$ cat config.mk
export PLATFORM = ihp-sg13g2
export DESIGN_NAME = mem_copy_engine
export DESIGN_NICKNAME = d
export VERILOG_FILES = /design/src/rtl/mem_copy_pkg.sv /design/src/rtl/mem_copy_engine.sv
export SDC_FILE = /design/constraint.sdc
export NUM_CORES = 1
export LEC_CHECK = 0
export ABC_AREA = 1
export BUFFER_PORTS_ARGS = -buffer_cell sg13g2_buf_2
export CORE_MARGIN = 20
export CORE_UTILIZATION = 35
export CTS_CLUSTER_SIZE = 8
export DETAILED_ROUTE_END_ITERATION = 10
export GPL_TIMING_DRIVEN = 0
export SLEW_MARGIN = 0
export SYNTH_ARGS = -nofsm -noshare
export SYNTH_HDL_FRONTEND = slang
export SYNTH_SLANG_ARGS = --single-unit
$ cat constraint.sdc
create_clock -name clk -period 2.2 [get_ports clk]
set_input_delay 0.11 -clock clk [delete_from_list [all_inputs] [get_ports clk]]
set_output_delay 0.11 -clock clk [all_outputs]
set_load 0.05 [all_outputs]
$ cat src/rtl/mem_copy_pkg.sv
// Shared definitions for the memory copy engine: default bus widths and
// the copy sequencer state encoding.
package mem_copy_pkg;

  localparam int ADDR_W = 8;
  localparam int DATA_W = 8;
  localparam int LEN_W  = 8;

  typedef enum logic [1:0] {
    IDLE  = 2'd0,
    READ  = 2'd1,
    WRITE = 2'd2,
    DONE  = 2'd3
  } copy_state_t;

endpackage

$ cat src/rtl/mem_copy_engine.sv
// Block-copy bus initiator for the data memory. Copies `length` bytes from
// srcAddr to dstAddr in ascending order, one READ cycle followed by one
// WRITE cycle per byte; both pointers wrap at the top of the address space.
// All bus outputs are decoded from registered state only.
// Optional build feature: define MEM_COPY_CHECKSUM_EN to add a `checksum`
// output holding the XOR of every byte written by the current/last copy.
module mem_copy_engine
  import mem_copy_pkg::*;
#(
  parameter int ADDR_W = mem_copy_pkg::ADDR_W,
  parameter int DATA_W = mem_copy_pkg::DATA_W,
  parameter int LEN_W  = mem_copy_pkg::LEN_W
) (
  input  logic              clk,
  input  logic              reset,
  input  logic              start,
  input  logic [ADDR_W-1:0] srcAddr,
  input  logic [ADDR_W-1:0] dstAddr,
  input  logic [LEN_W-1:0]  length,
  output logic              busy,
  output logic              done,
  output logic              memRead,
  output logic              memWrite,
  output logic [ADDR_W-1:0] memAddress,
  output logic [DATA_W-1:0] memWriteData,
  input  logic [DATA_W-1:0] memReadData
`ifdef MEM_COPY_CHECKSUM_EN
  ,
  output logic [DATA_W-1:0] checksum
`endif
);

  copy_state_t       state_reg, state_next;
  logic [ADDR_W-1:0] src_ptr_reg, src_ptr_next;
  logic [ADDR_W-1:0] dst_ptr_reg, dst_ptr_next;
  logic [LEN_W-1:0]  remaining_reg, remaining_next;
  logic [DATA_W-1:0] hold_reg, hold_next;
`ifdef MEM_COPY_CHECKSUM_EN
  logic [DATA_W-1:0] checksum_reg, checksum_next;

  assign checksum = checksum_reg;
`endif

  // Next-state, datapath updates and bus strobes decoded from the current state.
  always_comb begin
    state_next     = state_reg;
    src_ptr_next   = src_ptr_reg;
    dst_ptr_next   = dst_ptr_reg;
    remaining_next = remaining_reg;
    hold_next      = hold_reg;
`ifdef MEM_COPY_CHECKSUM_EN
    checksum_next  = checksum_reg;
`endif
    busy         = 1'b0;
    done         = 1'b0;
    memRead      = 1'b0;
    memWrite     = 1'b0;
    memAddress   = '0;
    memWriteData = '0;

    case (state_reg)
      IDLE: begin
        if (start) begin
          src_ptr_next   = srcAddr;
          dst_ptr_next   = dstAddr;
          remaining_next = length;
`ifdef MEM_COPY_CHECKSUM_EN
          checksum_next  = '0;
`endif
          // A zero-length request still produces its done pulse.
          state_next = (length != '0) ? READ : DONE;
        end
      end
      READ: begin
        busy         = 1'b1;
        memRead      = 1'b1;
        memAddress   = src_ptr_reg;
        hold_next    = memReadData;
        src_ptr_next = src_ptr_reg + ADDR_W'(1);
        state_next   = WRITE;
      end
      WRITE: begin
        busy           = 1'b1;
        memWrite       = 1'b1;
        memAddress     = dst_ptr_reg;
        memWriteData   = hold_reg;
        dst_ptr_next   = dst_ptr_reg + ADDR_W'(1);
        remaining_next = remaining_reg - LEN_W'(1);
`ifdef MEM_COPY_CHECKSUM_EN
        checksum_next  = checksum_reg ^ hold_reg;
`endif
        state_next = (remaining_reg != LEN_W'(1)) ? READ : DONE;
      end
      DONE: begin
        done       = 1'b1;
        state_next = IDLE;
      end
      default: state_next = IDLE;
    endcase
  end

  // State register; reset aborts any copy in progress immediately.
  always_ff @(posedge clk or posedge reset) begin
    if (reset) begin
      state_reg <= IDLE;
    end else begin
      state_reg <= state_next;
    end
  end

  // Pointer, byte counter, hold byte (and optional checksum) registers.
  always_ff @(posedge clk or posedge reset) begin
    if (reset) begin
      src_ptr_reg   <= '0;
      dst_ptr_reg   <= '0;
      remaining_reg <= '0;
      hold_reg      <= '0;
`ifdef MEM_COPY_CHECKSUM_EN
      checksum_reg  <= '0;
`endif
    end else begin
      src_ptr_reg   <= src_ptr_next;
      dst_ptr_reg   <= dst_ptr_next;
      remaining_reg <= remaining_next;
      hold_reg      <= hold_next;
`ifdef MEM_COPY_CHECKSUM_EN
      checksum_reg  <= checksum_next;
`endif
    end
  end

endmodule

==> results.toml, run 1 <==
[outcome]
status = "finished clean"

[clock_network]
cts_tree = "done"
cts_made_buffers = 9
cts_max_level = 3
post-cts-setup-buffer-count = 0
clk_pin_slew_ns = 0.04
cts_resized = 0
postCtsHoldBufs = 0
clock_latency_ns = 0.23
cts_buffer_depth = 2
cts_sinks = 34
root_buffer = "buf_4"

[routing]
wl_per_cell_um = 24.28
routed_wl_um = 8694
num_vias = 2038
ant_nets = 0
first_pass_iters = 4
drtIter0Drc = 103
viasPerCell = 5.693
route.detailed.drc = 0

[critical_path]
critPathKind = "register to primary output"
required_ns = 2.09
crit_arrival_ns = 1.77
cp-start-kind = "register"
path_max_fanout = 8
endpoint_kind = "primary output"

[synthesis]
ys_seq_area_share_pct = 45.01
synth.net_count = 305
avgSynthCellArea_sq_um = 13.71
synth_cell_types = 26
syn_inst = 270
netlist_area_sq_um = 3701
synth_warnings = 1
ys_seq_elements = 34

[run]
cap_violations = 0

[timing]
rsz0062_at_grt = "false"
fin_crit_ns = 1.876
setup_viol = 0
tightest_slew_ns = 0.2484
finalSetupTns_ns = 0
final.setup_skew_ns = 0.005378
finalHoldViolations = 0
drv_fanout = 0
slew_headroom_pct = 90.10
slew_viol_final = 0
period_share_pct = 85.25
fmax_mhz = 533.2

[place]
numPortBuffers = 54
gp_congestion = 0.5007
dpl.hpwl_um = 6978
place_inst = 343

[global_route]
grt_pass1_wl_um = 13380
antenna_found_initial = 0
grt_max_degree = 9
grt.total_usage_pct = 6.036
grt_util_metal3_pct = 9.364
metal2_usage_pct = 15.51
overflow = 0
grt_busiest_layer = "Metal2"
grt_pass1_vias = 2138
grt_use_metal4_pct = 0

[final_layout]
finalNetCount = 389
mostFrequentLayoutCell = "buf_2"
final_cells = 358
layout-drive-gt1-share_pct = 24.30
area_growth_pct = 21.37
layout_common_cells = "57 x buf_2, 48 x nand2_1, 43 x o21ai_1"
diodes = 0

[floorplanning]
rows = 26
start_util_pct = 36.84
die_h_um = 142.8
num_io_pins = 55
coreArea_sq_um = 10050
die_w_um = 142.8
dieArea_sq_um = 20400
taps = 0

[hold_path]
worstHoldPathType = "input pin to register"

[power]
peakVddDrop_uv = 6180
powerDensity_nw_per_um2 = 694.7
power_leakage_nw = 363.4
[stage by stage]
| stage | setup WS [ns] | util (%) | hold slack [ns] | total power, mW | area, sq um |
|---|---|---|---|---|---|
| 3_3_place_gp | 0.9248 | 41.71 | 0.2775 | 2.747 | 4191 |
| 4_1_cts | 0.2853 | 44.71 | 0.03597 | 3.145 | 4492 |
| 3_5_place_dp | 0.5464 | 43.08 | 0.2812 | 2.820 | 4329 |
| 6_report | 0.3244 | 44.71 | 0.04455 | 3.121 | 4492 |
| 5_1_grt | 0.1669 | 44.71 | 0.03619 | 3.322 | 4492 |
| 2_1_floorplan | 0.8403 | - | 0.2094 | 2.387 | 3701 |
[synthesized netlist by cell type]
library cell  count  area [sq um]
a21o_1            2         25.40
a21oi_1          20         181.4
a221oi_1          1         14.52
a22oi_1          11         119.3
buf_1             2         14.52
buf_2             3         27.22
buf_4             4         58.06
buf_8             3         70.76
dfrbpq_1         34          1666
inv_1            34         185.1
inv_2             2         14.52
inv_4             3         32.66
nand2_1          48         348.4
nand2_2           3         32.66
nand2b_1          8         72.58
nand3_1           7         63.50
nand3b_1          1         12.70
nand4_1           4         43.55
nor2_1           20         145.2
nor2_2            3         32.66
nor2b_1           6         54.43
nor3_1            3         27.22
nor3_2            3         48.99
nor4_1            1         10.89
o21ai_1          43         390.1
or2_1             1         9.072
[power breakdown]
part	internal [mW]	switching (mW)	total [mW]
logic	0.487	0.951	1.44
clock network	0.158	0.161	0.319
registers	1.25	0.116	1.36
[routing by layer]
metal   vias to the layer above  wire (um)
Metal1                     1091          -
Metal2                      917       4812
Metal3                       30       3697
Metal4                        0        184
Metal5                        -          0
[worst paths after layout]
kind / from / endpoint / slack, ns / cells after the start
worst max-delay path: state_reg[1] / memAddress[6] / 0.32 / 11
worst min-delay path: memReadData[2] / hold_reg[2] / 0.04 / 3
worst max register to register: state_reg[0] / remaining_reg[7] / 0.64 / 12
worst min register to register: hold_reg[5] / hold_reg[5] / 0.30 / 2
max in group asynchronous: reset / src_ptr_reg[5] / 1.64 / 4
min in group asynchronous: reset / src_ptr_reg[2] / 0.41 / 4
[layout make-up]
| cell class | count | area (sq um) |
|---|---|---|
| buffer | 12 | 170.6 |
| clock inverter | 6 | 32.66 |
| clock buffer | 9 | 130.6 |
| multi-input combinational | 185 | 1633 |
| sequential | 34 | 1666 |
| inverter | 39 | 232.2 |
| fill | 659 | 5556 |
| timing repair buffer | 73 | 627.8 |
[kinds of logic (layout without fill, tap and decap cells)]
| group | Yosys count | after routing | synth area share (%) |
|---|---|---|---|
| and+or+nand+nor | 108 | 108 | 24.37 |
| buffers and inverters | 51 | 139 | 10.88 |
| DFF | 34 | 34 | 45.01 |
| AOI/OAI and AO/OA | 77 | 77 | 19.75 |
[critical path: stages, from the launching register on]
cell and delay, ns:
dfrbpq_1 0.19, buf_8 0.09, inv_2 0.03, nor2_2 0.06, buf_1 0.21, inv_4 0.09
buf_4 0.10, buf_1 0.17, buf_4 0.13, buf_1 0.16, o21ai_1 0.13, buf_2 0.17
No activity file was read; power rests on OpenSTA's default activity.
==> run 2: changes to the inputs <==
- CORE_UTILIZATION: 35 -> 45
- PLACE_DENSITY: not set -> 0.69
==> results.toml, run 2 (synthesis gave the netlist of run 1 again) <==
[outcome]
status = "finished clean"

[routing]
first_pass_iters = 4
route.detailed.drc = 0
drtIter0Drc = 146
num_vias = 2086
viasPerCell = 5.843
routed_wl_um = 8528
metal3_length_um = 3664
wl_metal2_um = 4614
ant_nets = 0
wl_per_cell_um = 23.89
wl_metal4_um = 248

[power]
power.total_mw = 3.135
powerDensity_nw_per_um2 = 699.1
peakVddDrop_uv = 13060
power_leakage_nw = 231.1

[global_route]
grt_pass1_vias = 2107
grt_max_degree = 9
grt.total_usage_pct = 6.981
antenna_found_initial = 0
overflow = 0
grt_pass1_wl_um = 13230

[timing]
fmax_mhz = 531.2
period_share_pct = 85.57
finalSetupTns_ns = 0
setup_viol = 0
rsz0062_at_grt = "false"
holdWs_ns = 0.05678
final.setup_skew_ns = 0.005580
finalHoldViolations = 0
drv_fanout = 0
slew_headroom_pct = 90.42
fin_crit_ns = 1.883
tightest_slew_ns = 0.2401
slew_viol_final = 0

[clock_network]
clk_pin_slew_ns = 0.04
post-cts-setup-buffer-count = 0
postCtsHoldBufs = 0
clock_latency_ns = 0.22
root_buffer = "buf_4"
cts_resized = 0
cts_buffer_depth = 2
cts_made_buffers = 9
cts_sinks = 34
cts_tree = "done"
cts_max_level = 3

[critical_path]
critPathKind = "register to primary output"
path_max_fanout = 8
endpoint_kind = "primary output"
cp-start-kind = "register"
crit_arrival_ns = 1.77
required_ns = 2.09

[final_layout]
mostFrequentLayoutCell = "buf_2"
utilization_pct = 57.17
fill_cells = 465
area_growth_pct = 21.18
layout-drive-gt1-share_pct = 24.37
diodes = 0
layout_common_cells = "57 x buf_2, 48 x nand2_1, 43 x o21ai_1"
finalNetCount = 388

[floorplanning]
taps = 0
die_h_um = 130.7
start_util_pct = 47.18
num_io_pins = 55
dieArea_sq_um = 17080
die_w_um = 130.7
coreArea_sq_um = 7845
rows = 23

[run]
cap_violations = 0

[place]
numPortBuffers = 54
dpl.hpwl_um = 6826
gp_congestion = 0.5319

[hold_path]
worstHoldPathType = "input pin to register"
## run 2: stage by stage
| stage | instance area, sq um | worst slack [ns] | cells |
|---|---|---|---|
| 6_report | 4485 | 0.3175 | 357 |
| 5_1_grt | 4485 | 0.1425 | 357 |
| 4_1_cts | 4485 | 0.2956 | 357 |
| 3_5_place_dp | 4322 | 0.5476 | 342 |
| 3_3_place_gp | 4191 | 0.9585 | 324 |
| 2_1_floorplan | 3701 | 0.8403 | 270 |
## run 2: area by class of cell
cell class | count | area [sq um] | share of cell area, %
Multi-Input combinational cell | 185 | 1633 | 36.41
Inverter | 39 | 232.2 | 5.178
Clock buffer | 9 | 130.6 | 2.913
Timing Repair Buffer | 72 | 620.5 | 13.83
Buffer | 12 | 170.6 | 3.803
Sequential cell | 34 | 1666 | 37.14
Clock inverter | 6 | 32.66 | 0.7282
## run 2: power by group
part | internal (mW) | switching [mW] | total, mW
clock network | 0.158 | 0.158 | 0.316
registers | 1.25 | 0.117 | 1.37
logic | 0.487 | 0.967 | 1.45
total | 1.89 | 1.24 | 3.14
## run 2: final timing paths
| kind | start | to | slack, ns | depth (start not counted) |
|---|---|---|---|---|
| min reg2reg | hold_reg[2] | hold_reg[2] | 0.31 | 2 |
| min | memReadData[2] | hold_reg[2] | 0.06 | 3 |
| max reg2reg | state_reg[0] | dst_ptr_reg[5] | 0.65 | 11 |
| max in group asynchronous | reset | hold_reg[6] | 1.47 | 4 |
| min in group asynchronous | reset | state_reg[1] | 0.16 | 2 |
| max | state_reg[1] | memAddress[6] | 0.32 | 11 |
## run 2: critical path, cell delays in order, from the launching register on
cell      delay (ns)
dfrbpq_1        0.19
buf_8           0.09
inv_2           0.03
nor2_2          0.06
buf_1           0.22
inv_4           0.10
buf_4           0.10
buf_1           0.17
buf_4           0.13
buf_1           0.15
o21ai_1         0.14
buf_2           0.18
## run 2: per-layer routing
layer / global-route usage, % / up-vias / part of all wire [%]
Metal1: - / 1087 / -
Metal2: 17.86 / 946 / 54
Metal3: 10.94 / 53 / 43
Metal4: 0 / 0 / 2.9
Metal5: 0 / - / 0
==> run 3: changes to the inputs <==
- PLACE_DENSITY: 0.69 -> 0.76
- clock period: 2.2 -> 2.1 ns (I/O delays scaled with it)
==> results.toml, run 3 (synthesis gave the netlist of run 1 again) <==
[routing]
viasPerCell = 5.908
ant_nets = 0
routed_wl_um = 8718
wl_metal4_um = 171
wl_metal2_um = 4805
drtIter0Drc = 141
metal3_length_um = 3741
wl_per_cell_um = 24.35
num_vias = 2115
first_pass_iters = 4
route.detailed.drc = 0

[critical_path]
critPathKind = "register to primary output"
cp-start-kind = "register"
crit_arrival_ns = 1.78
endpoint_kind = "primary output"
path_max_fanout = 8
required_ns = 2.00

[timing]
finalSetupTns_ns = 0
slew_headroom_pct = 89.80
fin_ws_ns = 0.2187
finalHoldViolations = 0
fin_crit_ns = 1.881
drv_fanout = 0
tightest_slew_ns = 0.2558
rsz0062_at_grt = "false"
fmax_mhz = 531.6
setup_viol = 0
period_share_pct = 89.58
slew_viol_final = 0
final.setup_skew_ns = 0.003460

[final_layout]
area_growth_pct = 21.37
diodes = 0
layout_common_cells = "57 x buf_2, 48 x nand2_1, 43 x o21ai_1"
finalNetCount = 389
seq_area_sq_um = 1666
mostFrequentLayoutCell = "buf_2"
layout-drive-gt1-share_pct = 24.30
fill_cells = 455
multi_input_area_sq_um = 1633

[clock_network]
postCtsHoldBufs = 0
clock_latency_ns = 0.22
cts_buffer_depth = 2
cts_sinks = 34
root_buffer = "buf_4"
clk_pin_slew_ns = 0.04
post-cts-setup-buffer-count = 0
cts_max_level = 3
cts_resized = 0
cts_made_buffers = 9
cts_tree = "done"

[floorplanning]
die_h_um = 130.7
taps = 0
coreArea_sq_um = 7845
dieArea_sq_um = 17080
rows = 23
num_io_pins = 55
die_w_um = 130.7
start_util_pct = 47.18

[global_route]
antenna_found_initial = 0
grt.total_usage_pct = 7.140
overflow = 0
grt_max_degree = 9
grt_pass1_vias = 2093
grt_pass1_wl_um = 13610

[power]
peakVddDrop_uv = 8741
power_leakage_nw = 232.4
power.total_mw = 3.293
powerDensity_nw_per_um2 = 732.9

[hold_path]
worstHoldPathType = "input pin to register"

[place]
numPortBuffers = 54
dpl.hpwl_um = 6919
pre_cts_ws_ns = 0.4576
gp_congestion = 0.5173

[outcome]
status = "finished clean"

[run]
cap_violations = 0
==> run 3: stage by stage <==
stage / util, % / std cells / instance area, sq um / hold WS (ns)
2_1_floorplan: - / 270 / 3701 / 0.2044
3_3_place_gp: 53.42 / 324 / 4191 / 0.2703
3_5_place_dp: 55.18 / 343 / 4329 / 0.2726
4_1_cts: 57.26 / 358 / 4492 / 0.03144
5_1_grt: 57.26 / 358 / 4492 / 0.02277
6_report: 57.26 / 358 / 4492 / 0.04314
==> run 3: final cells by class <==
class,count,area share [%]
Clock buffer,9,2.908
Multi-Input combinational cell,185,36.35
Buffer,12,3.796
Timing Repair Buffer,73,13.97
Sequential cell,34,37.08
Clock inverter,6,0.7270
Inverter,39,5.170
==> run 3: critical path: stages, from the launching register on <==
cell and delay [ns]:
dfrbpq_1 0.19, buf_8 0.09, inv_2 0.04, nor2_2 0.08
buf_1 0.22, inv_4 0.09, buf_4 0.10, buf_1 0.17
buf_4 0.13, buf_1 0.15, o21ai_1 0.13, buf_2 0.17
==> run 3: layer usage <==
metal	global-route usage, %	up-vias	share of wire [%]
Metal4	0	0	2.0
Metal2	18.98	990	55
Metal3	10.65	38	43
Metal1	-	1087	-
Metal5	0	-	0
==> run 3: final timing paths <==
path / start / endpoint / slack [ns] / cells after the start
max: state_reg[1] / memAddress[6] / 0.22 / 11
min: memReadData[7] / hold_reg[7] / 0.04 / 3
max reg2reg: state_reg[0] / remaining_reg[7] / 0.52 / 12
min reg2reg: remaining_reg[7] / remaining_reg[7] / 0.30 / 2
max in group asynchronous: reset / src_ptr_reg[6] / 1.54 / 4
min in group asynchronous: reset / src_ptr_reg[1] / 0.41 / 4
==> run 3: power by group <==
| group | total (mW) | internal, mW | switching [mW] |
|---|---|---|---|
| Combinational | 1.52 | 0.510 | 1.01 |
| Sequential | 1.44 | 1.31 | 0.128 |
| Clock | 0.334 | 0.166 | 0.169 |
